`src/rtl/rest_div_pkg.sv`:
```
// ---------------------------------------------------------------------------
// rest_div_pkg : shared state encodings and sizing helper for rest_div_n
// Revision     : 1.0
// ---------------------------------------------------------------------------
`default_nettype none

package rest_div_pkg;

  localparam logic [1:0] IDLE = 2'd0;
  localparam logic [1:0] ITER = 2'd1;
  localparam logic [1:0] FIX  = 2'd2;
  localparam logic [1:0] DONE = 2'd3;

  // Iteration counter must reach W-1; never narrower than one bit.
  function automatic int cnt_width(input int w);
    return (w > 2) ? $clog2(w) : 1;
  endfunction

endpackage

`default_nettype wire

```
`src/rtl/rest_div_step.sv`:
```
// ---------------------------------------------------------------------------
// rest_div_step : one restoring-division iteration, {R,Q},D -> next {R,Q}
// Revision      : 1.0
// ---------------------------------------------------------------------------
`default_nettype none

module rest_div_step #(
  parameter int W = 8
) (
  input  logic [W:0]   r_in,
  input  logic [W-1:0] q_in,
  input  logic [W-1:0] d_in,
  output logic [W:0]   r_out,
  output logic [W-1:0] q_out
);

  logic [2*W:0] shifted;
  logic [W:0]   r_sh;
  logic [W+1:0] trial;
  logic         trial_neg;

  always_comb begin
    shifted   = {r_in, q_in} << 1;
    r_sh      = shifted[2*W:W];
    // One extra bit so a negative trial difference shows up as its MSB.
    trial     = {1'b0, r_sh} - {2'b00, d_in};
    trial_neg = trial[W+1];
    r_out     = trial_neg ? r_sh : trial[W:0];
    q_out     = shifted[W-1:0] | {{(W-1){1'b0}}, ~trial_neg};
  end

endmodule

`default_nettype wire

```
`src/rtl/rest_div_n.sv`:
```
// ---------------------------------------------------------------------------
// rest_div_n : sequential signed/unsigned restoring divider with handshakes
// Revision   : 1.0
// ---------------------------------------------------------------------------
`default_nettype none

module rest_div_n
  import rest_div_pkg::*;
#(
  parameter int W = 8
) (
  input  logic         clk,
  input  logic         rst,
  input  logic         flush,
  input  logic         in_valid,
  output logic         in_ready,
  input  logic         in_signed,
  input  logic [W-1:0] dividend,
  input  logic [W-1:0] divisor,
  output logic         out_valid,
  input  logic         out_ready,
  output logic [W-1:0] quot,
  output logic [W-1:0] rem,
  output logic         dbz,
  output logic         ovf,
  output logic         busy
);

  localparam int          CW       = cnt_width(W);
  localparam logic [CW-1:0] CNT_LAST = CW'(W - 1);
  localparam logic [W-1:0]  MOST_NEG = {1'b1, {(W-1){1'b0}}};

  logic [1:0]    state_q, state_d;
  logic [W:0]    r_q, r_d;
  logic [W-1:0]  q_q, q_d, d_q, d_d;
  logic [CW-1:0] cnt_q, cnt_d;
  logic          dsign_q, dsign_d, qsign_q, qsign_d;
  logic          out_valid_q, out_valid_d, dbz_q, dbz_d, ovf_q, ovf_d;
  logic [W-1:0]  quot_q, quot_d, rem_q, rem_d;

  logic [W:0]    r_step;
  logic [W-1:0]  q_step;
  logic          accept, div_zero, dvd_neg, dvs_neg;
  logic [W-1:0]  dvd_mag, dvs_mag;

  rest_div_step #(.W(W)) u_step (
    .r_in  (r_q),
    .q_in  (q_q),
    .d_in  (d_q),
    .r_out (r_step),
    .q_out (q_step)
  );

  always_ff @(posedge clk or negedge rst) begin
    if (!rst) begin
      state_q     <= IDLE;
      r_q         <= '0;
      q_q         <= '0;
      d_q         <= '0;
      cnt_q       <= '0;
      dsign_q     <= 1'b0;
      qsign_q     <= 1'b0;
      out_valid_q <= 1'b0;
      dbz_q       <= 1'b0;
      ovf_q       <= 1'b0;
      quot_q      <= '0;
      rem_q       <= '0;
    end else begin
      state_q     <= state_d;
      r_q         <= r_d;
      q_q         <= q_d;
      d_q         <= d_d;
      cnt_q       <= cnt_d;
      dsign_q     <= dsign_d;
      qsign_q     <= qsign_d;
      out_valid_q <= out_valid_d;
      dbz_q       <= dbz_d;
      ovf_q       <= ovf_d;
      quot_q      <= quot_d;
      rem_q       <= rem_d;
    end
  end

  always_comb begin
    state_d = state_q;
    if (flush) begin
      state_d = IDLE;
    end else begin
      case (state_q)
        IDLE:    if (accept) state_d = div_zero ? DONE : ITER;
        ITER:    if (cnt_q == CNT_LAST) state_d = FIX;
        FIX:     state_d = DONE;
        DONE:    if (out_valid_q && out_ready) state_d = IDLE;
        default: state_d = IDLE;
      endcase
    end
  end

  always_comb begin
    in_ready  = (state_q == IDLE);
    busy      = (state_q != IDLE);
    out_valid = out_valid_q;
    quot      = quot_q;
    rem       = rem_q;
    dbz       = dbz_q;
    ovf       = ovf_q;
  end

  // Operand magnitudes; -MOST_NEG wraps to 2^(W-1), which is the right unsigned magnitude.
  always_comb begin
    accept   = in_valid && (state_q == IDLE) && !flush;
    div_zero = (divisor == '0);
    dvd_neg  = in_signed && dividend[W-1];
    dvs_neg  = in_signed && divisor[W-1];
    dvd_mag  = dvd_neg ? -dividend : dividend;
    dvs_mag  = dvs_neg ? -divisor : divisor;
  end

  always_comb begin
    r_d         = r_q;
    q_d         = q_q;
    d_d         = d_q;
    cnt_d       = cnt_q;
    dsign_d     = dsign_q;
    qsign_d     = qsign_q;
    out_valid_d = out_valid_q;
    dbz_d       = dbz_q;
    ovf_d       = ovf_q;
    quot_d      = quot_q;
    rem_d       = rem_q;
    if (flush) begin
      out_valid_d = 1'b0;
      dbz_d       = 1'b0;
      ovf_d       = 1'b0;
    end else begin
      case (state_q)
        IDLE: begin
          if (accept) begin
            r_d     = '0;
            q_d     = dvd_mag;
            d_d     = dvs_mag;
            cnt_d   = '0;
            dsign_d = dvd_neg;
            qsign_d = dvd_neg ^ dvs_neg;
            dbz_d   = div_zero;
            ovf_d   = in_signed && (dividend == MOST_NEG) && (divisor == '1);
            if (div_zero) begin
              quot_d = '1;
              rem_d  = dividend;
            end
          end
        end
        ITER: begin
          r_d   = r_step;
          q_d   = q_step;
          cnt_d = cnt_q + 1'b1;
        end
        FIX: begin
          quot_d = qsign_q ? -q_q : q_q;
          rem_d  = dsign_q ? -r_q[W-1:0] : r_q[W-1:0];
        end
        DONE: begin
          // Registered one cycle behind the state; drops with the out handshake.
          out_valid_d = !(out_valid_q && out_ready);
        end
        default: ;
      endcase
    end
  end

endmodule

`default_nettype wire
```
`config.mk`:
```
export PLATFORM = asap7
export DESIGN_NAME = rest_div_n
export DESIGN_NICKNAME = d
export VERILOG_FILES = /design/src/rtl/rest_div_pkg.sv /design/src/rtl/rest_div_step.sv /design/src/rtl/rest_div_n.sv
export SDC_FILE = /design/constraint.sdc
export NUM_CORES = 1
export LEC_CHECK = 0
export BUFFER_PORTS_ARGS = -buffer_cell BUFx2_ASAP7_75t_R
export CORE_MARGIN = 1
export CORE_UTILIZATION = 29
export CORNER = TC
export CTS_CLUSTER_DIAMETER = 5
export DETAILED_ROUTE_END_ITERATION = 8
export HOLD_SLACK_MARGIN = 2.0
export PLACE_DENSITY = 0.59
export SYNTH_ARGS = -nofsm -noshare
export SYNTH_HDL_FRONTEND = slang
export SYNTH_SLANG_ARGS = --single-unit
```
`constraint.sdc`:
```
# times in ps, capacitances in fF
create_clock -name clk -period 570 [get_ports clk]
set_input_delay 85.5 -clock clk [delete_from_list [all_inputs] [get_ports clk]]
set_output_delay 85.5 -clock clk [all_outputs]
set_load 5 [all_outputs]
```
==> run metrics <==
result of the run=finished clean; wire length of the first global-routing pass=1.59 mm; maximum number of pins on one net before global-route repair=51; PostCTS Resize Cnt=0; Die Wd=15.1 um; hpwl dp=757 um; post-CTS clock slew at the launch and capture registers of the worst setup and hold paths=28 ps; total routed wirelength=~1000 um; top-area cell type share of the netlist area=between 30% and 40%; average wire per standard cell=between 1.5 and 2 um; clock sink count=50; CP startpoint=r_q[0]$_DFFE_PN0P_; post-route minimum period=380 ps; Crit path arrival time=421 ps; Post-CTS Repair Setup Buffers=0; unrepaired setup endpoints after global routing=no; dominant cell by count in the synthesized netlist=DFFASRHQNx1_ASAP7_75t_R; Critical Setup Path Class=reg2reg; worst flop-to-flop path endpoint=r_q[6]$_DFFE_PN0P_; starting density of the core=a little under 30%; post-layout worst setup margin=190 ps; Placement Rows=48; number of instances in the placed design=523; number of H-tree levels=2; synthesized flop and latch total=50; worst hold start=flush; mean instance size in the synthesized netlist=0.139 um2; final core utilization=between 30% and 40%; 1st-pass router iterations=4; actual slew at the worst max-slew pin=226 ps; total count of max-transition violations in the final report=0; Hold Violations, Final=0; via count=roughly 3500; cell area after synthesis=49.6 um2; number of global-route vias before repair=3216; clock tree root driver cell=BUFx4_ASAP7_75t_R; kind of launch point of the worst setup path=flop; number of nets at the end of the flow=457; gate count of the mapped netlist=357; library cell occupying the most area in the post-synthesis netlist=DFFASRHQNx1_ASAP7_75t_R; latest clock arrival within the worst-skew pair=59 ps; Setup crit end=r_q[6]$_DFFE_PN0P_; top cell types by occurrence after synthesis=DFFASRHQNx1_ASAP7_75t_R, INVx1_ASAP7_75t_R, XNOR2x2_ASAP7_75t_R, OR3x1_ASAP7_75t_R, OA21x2_ASAP7_75t_R; final hold slack=54.0 ps; gr usage total=5.39%; DRC Markers=0; antenna viol nets, final=0; main area contributors after synthesis=DFFASRHQNx1_ASAP7_75t_R, XNOR2x2_ASAP7_75t_R, OAI21x1_ASAP7_75t_R; count of non-filler cells in the finished layout=~530; dominant synthesized flop cell=DFFASRHQNx1_ASAP7_75t_R; number of different library cells in the post-synthesis netlist=33; ordered cell list for the critical path=INVx1, FAx1, MAJx2, MAJx2, MAJx2, MAJx2, XOR2x2, OR3x1, AO32x1; Max VDD drop=0.00174 V; period utilization=between 60% and 70%; maximum cell stage delay along the critical path=94 ps; Worst Hold Class=in2reg; overall die height=roughly 15 um; worst reg-to-reg path cell count=9; initial detailed-routing violation count=104; YS warnings=1; crit path max-delay cell type=DFFASRHQNx1_ASAP7_75t_R; TritonCTS clock tree=built; required arrival time at the worst endpoint=611 ps; CP Capture Type=flop; count of boundary I/O pins=43; tightest slew margin relative to the limit=29.4%; biggest fanout along the worst timing path=9; count of buffers inserted at the top-level ports=42; leakage power summed over all cells=39.1 nW; final weighted congestion in routability-driven placement=0.554; number of diodes added for antenna fixing=0; area delta synth->final=14.3%; Final setup violation count=0; slack of the worst reg-to-reg path=190 ps; share of post-route cells with drive strength above 1=roughly 34%; skew final=approximately 3.7 ps; async set-or-reset flop fraction in the synthesized netlist=100%; count of max-cap constraint violations=0; Num CTS Buffers=5; r2r startpoint=r_q[0]$_DFFE_PN0P_; Post-CTS Hold Fix Bufs=0; clock buffer depth=2; sequential fraction of the synthesis area=38.2%; power per unit of standard cell area=10300 nW/um2; vias per std cell=6.50; most repeated library cell on the critical path=MAJx2_ASAP7_75t_R; aggregate negative setup slack=0 ps; max frequency=~2.6 GHz; remaining global-route overflow=0; Place WS=149 ps; die area=227 um2; core area=roughly 170 um2
worst min path at each step:
| stage | endpoint | depth (start not counted) | slack, ps |
|---|---|---|---|
| after global placement | cnt_q[2]$_DFFE_PN0P_ | 1 | 57 |
| final | out_valid$_DFFE_PN0P_ | 3 | 54 |
| after floorplan | ovf$_DFFE_PN0P_ | 1 | 55 |
| after detailed placement | cnt_q[2]$_DFFE_PN0P_ | 1 | 57 |
| after CTS | out_valid$_DFFE_PN0P_ | 3 | 53 |
| after global routing | out_valid$_DFFE_PN0P_ | 3 | 53 |
final cells by class:
type / count / area (um2)
Tap cell: 96 / 2.80
Sequential cell: 50 / 19.0
Tie cell: 50 / 2.19
Fill cell: 847 / 112
Timing Repair Buffer: 42 / 3.06
Clock buffer: 8 / 0.962
Multi-Input combinational cell: 240 / 26.8
Inverter: 45 / 1.97
stage by stage:
step	total power [mW]	cell area, um2
2_1_floorplan	0.489	51.8
3_3_place_gp	0.524	55.8
3_5_place_dp	0.528	55.8
4_1_cts	0.590	56.7
5_1_grt	0.611	56.7
6_report	0.587	56.7
report_power, final:
part	leakage (nW)	switching (mW)	internal [mW]
logic	29.2	0.158	0.149
registers	8.63	0.0579	0.158
clock network	1.21	0.0329	0.0309
total	39.1	0.248	0.338
sequential cells by signal, indices dropped and copies added (netlist names):
name and flops:
state_q 2, q_q 8, qsign_q 1, ovf 1, out_valid 1, cnt_q 3, dsign_q 1, dbz 1
rem 8, d_q 8, r_q 8, quot 8
routing by layer:
| metal | up-vias | GRT usage [%] | part of all wire (%) | wire length [um] |
|---|---|---|---|---|
| M1 | 1324 | - | - | - |
| M2 | 1948 | 13.8 | 45 | 445 |
| M3 | 167 | 9.81 | 45 | 439 |
| M4 | 14 | 1.77 | 8.8 | 87 |
| M5 | 0 | 0.924 | 1.2 | 12 |
| M6 | 0 | 0 | 0 | 0 |
| M7 | - | 0 | 0 | 0 |
critical path, delay by kind of cell (launching register included):
kind	cells	cell delay [ps]
buffers and inverters	1	33
adder cells (fa/ha/maj)	5	158
flip-flops	1	94
XOR/XNOR	1	37
AO/OA/AOI/OAI	1	24
AND/OR/NAND/NOR	1	17
layout by cell type (no fill, tap or decap):
| cell type | synthesis | layout |
|---|---|---|
| INVx1_ASAP7_75t_R | 45 | 45 |
| AO21x1_ASAP7_75t_R | 17 | 17 |
| OA22x2_ASAP7_75t_R | 2 | 2 |
| DFFASRHQNx1_ASAP7_75t_R | 50 | 50 |
| TIEHIx1_ASAP7_75t_R | 1 | 50 |
| OA211x2_ASAP7_75t_R | 12 | 12 |
| AND5x1_ASAP7_75t_R | 2 | 2 |
| AO22x2_ASAP7_75t_R | 1 | 1 |
| OA21x2_ASAP7_75t_R | 23 | 23 |
| OR5x1_ASAP7_75t_R | 1 | 1 |
| FAx1_ASAP7_75t_R | 1 | 1 |
| AOI22x1_ASAP7_75t_R | 1 | 1 |
| BUFx4_ASAP7_75t_R | 0 | 5 |
| BUFx8_ASAP7_75t_R | 0 | 1 |
| AO221x1_ASAP7_75t_R | 10 | 10 |
| NOR2x1_ASAP7_75t_R | 9 | 9 |
| OR3x1_ASAP7_75t_R | 24 | 24 |
| MAJx2_ASAP7_75t_R | 4 | 4 |
| BUFx2_ASAP7_75t_R | 15 | 43 |
| OR2x2_ASAP7_75t_R | 4 | 4 |
| OR4x1_ASAP7_75t_R | 1 | 1 |
| XNOR2x2_ASAP7_75t_R | 27 | 27 |
| AO32x1_ASAP7_75t_R | 9 | 9 |
| AND3x1_ASAP7_75t_R | 14 | 14 |
| NAND2x1_ASAP7_75t_R | 20 | 20 |
| OAI22x1_ASAP7_75t_R | 1 | 1 |
| NAND3x1_ASAP7_75t_R | 1 | 1 |
| BUFx10_ASAP7_75t_R | 0 | 1 |
| AO22x1_ASAP7_75t_R | 2 | 2 |
| AND2x2_ASAP7_75t_R | 16 | 16 |
| AOI21x1_ASAP7_75t_R | 8 | 8 |
| OAI21x1_ASAP7_75t_R | 22 | 22 |
| XOR2x2_ASAP7_75t_R | 8 | 8 |
logic make-up (layout without fill, tap and decap cells):
kind of cell | Yosys count | after routing | share of synthesized area, %
buffers and inverters | 66 | 95 | 7.75
other | 1 | 50 | 0.0881
AO/OA/AOI/OAI | 108 | 108 | 24.6
AND/OR/NAND/NOR | 92 | 92 | 16.6
flip-flops | 50 | 50 | 38.2
adder cells (fa/ha/maj) | 5 | 5 | 1.47
XOR/XNOR | 35 | 35 | 11.3
(Power assumes the default switching activity.)
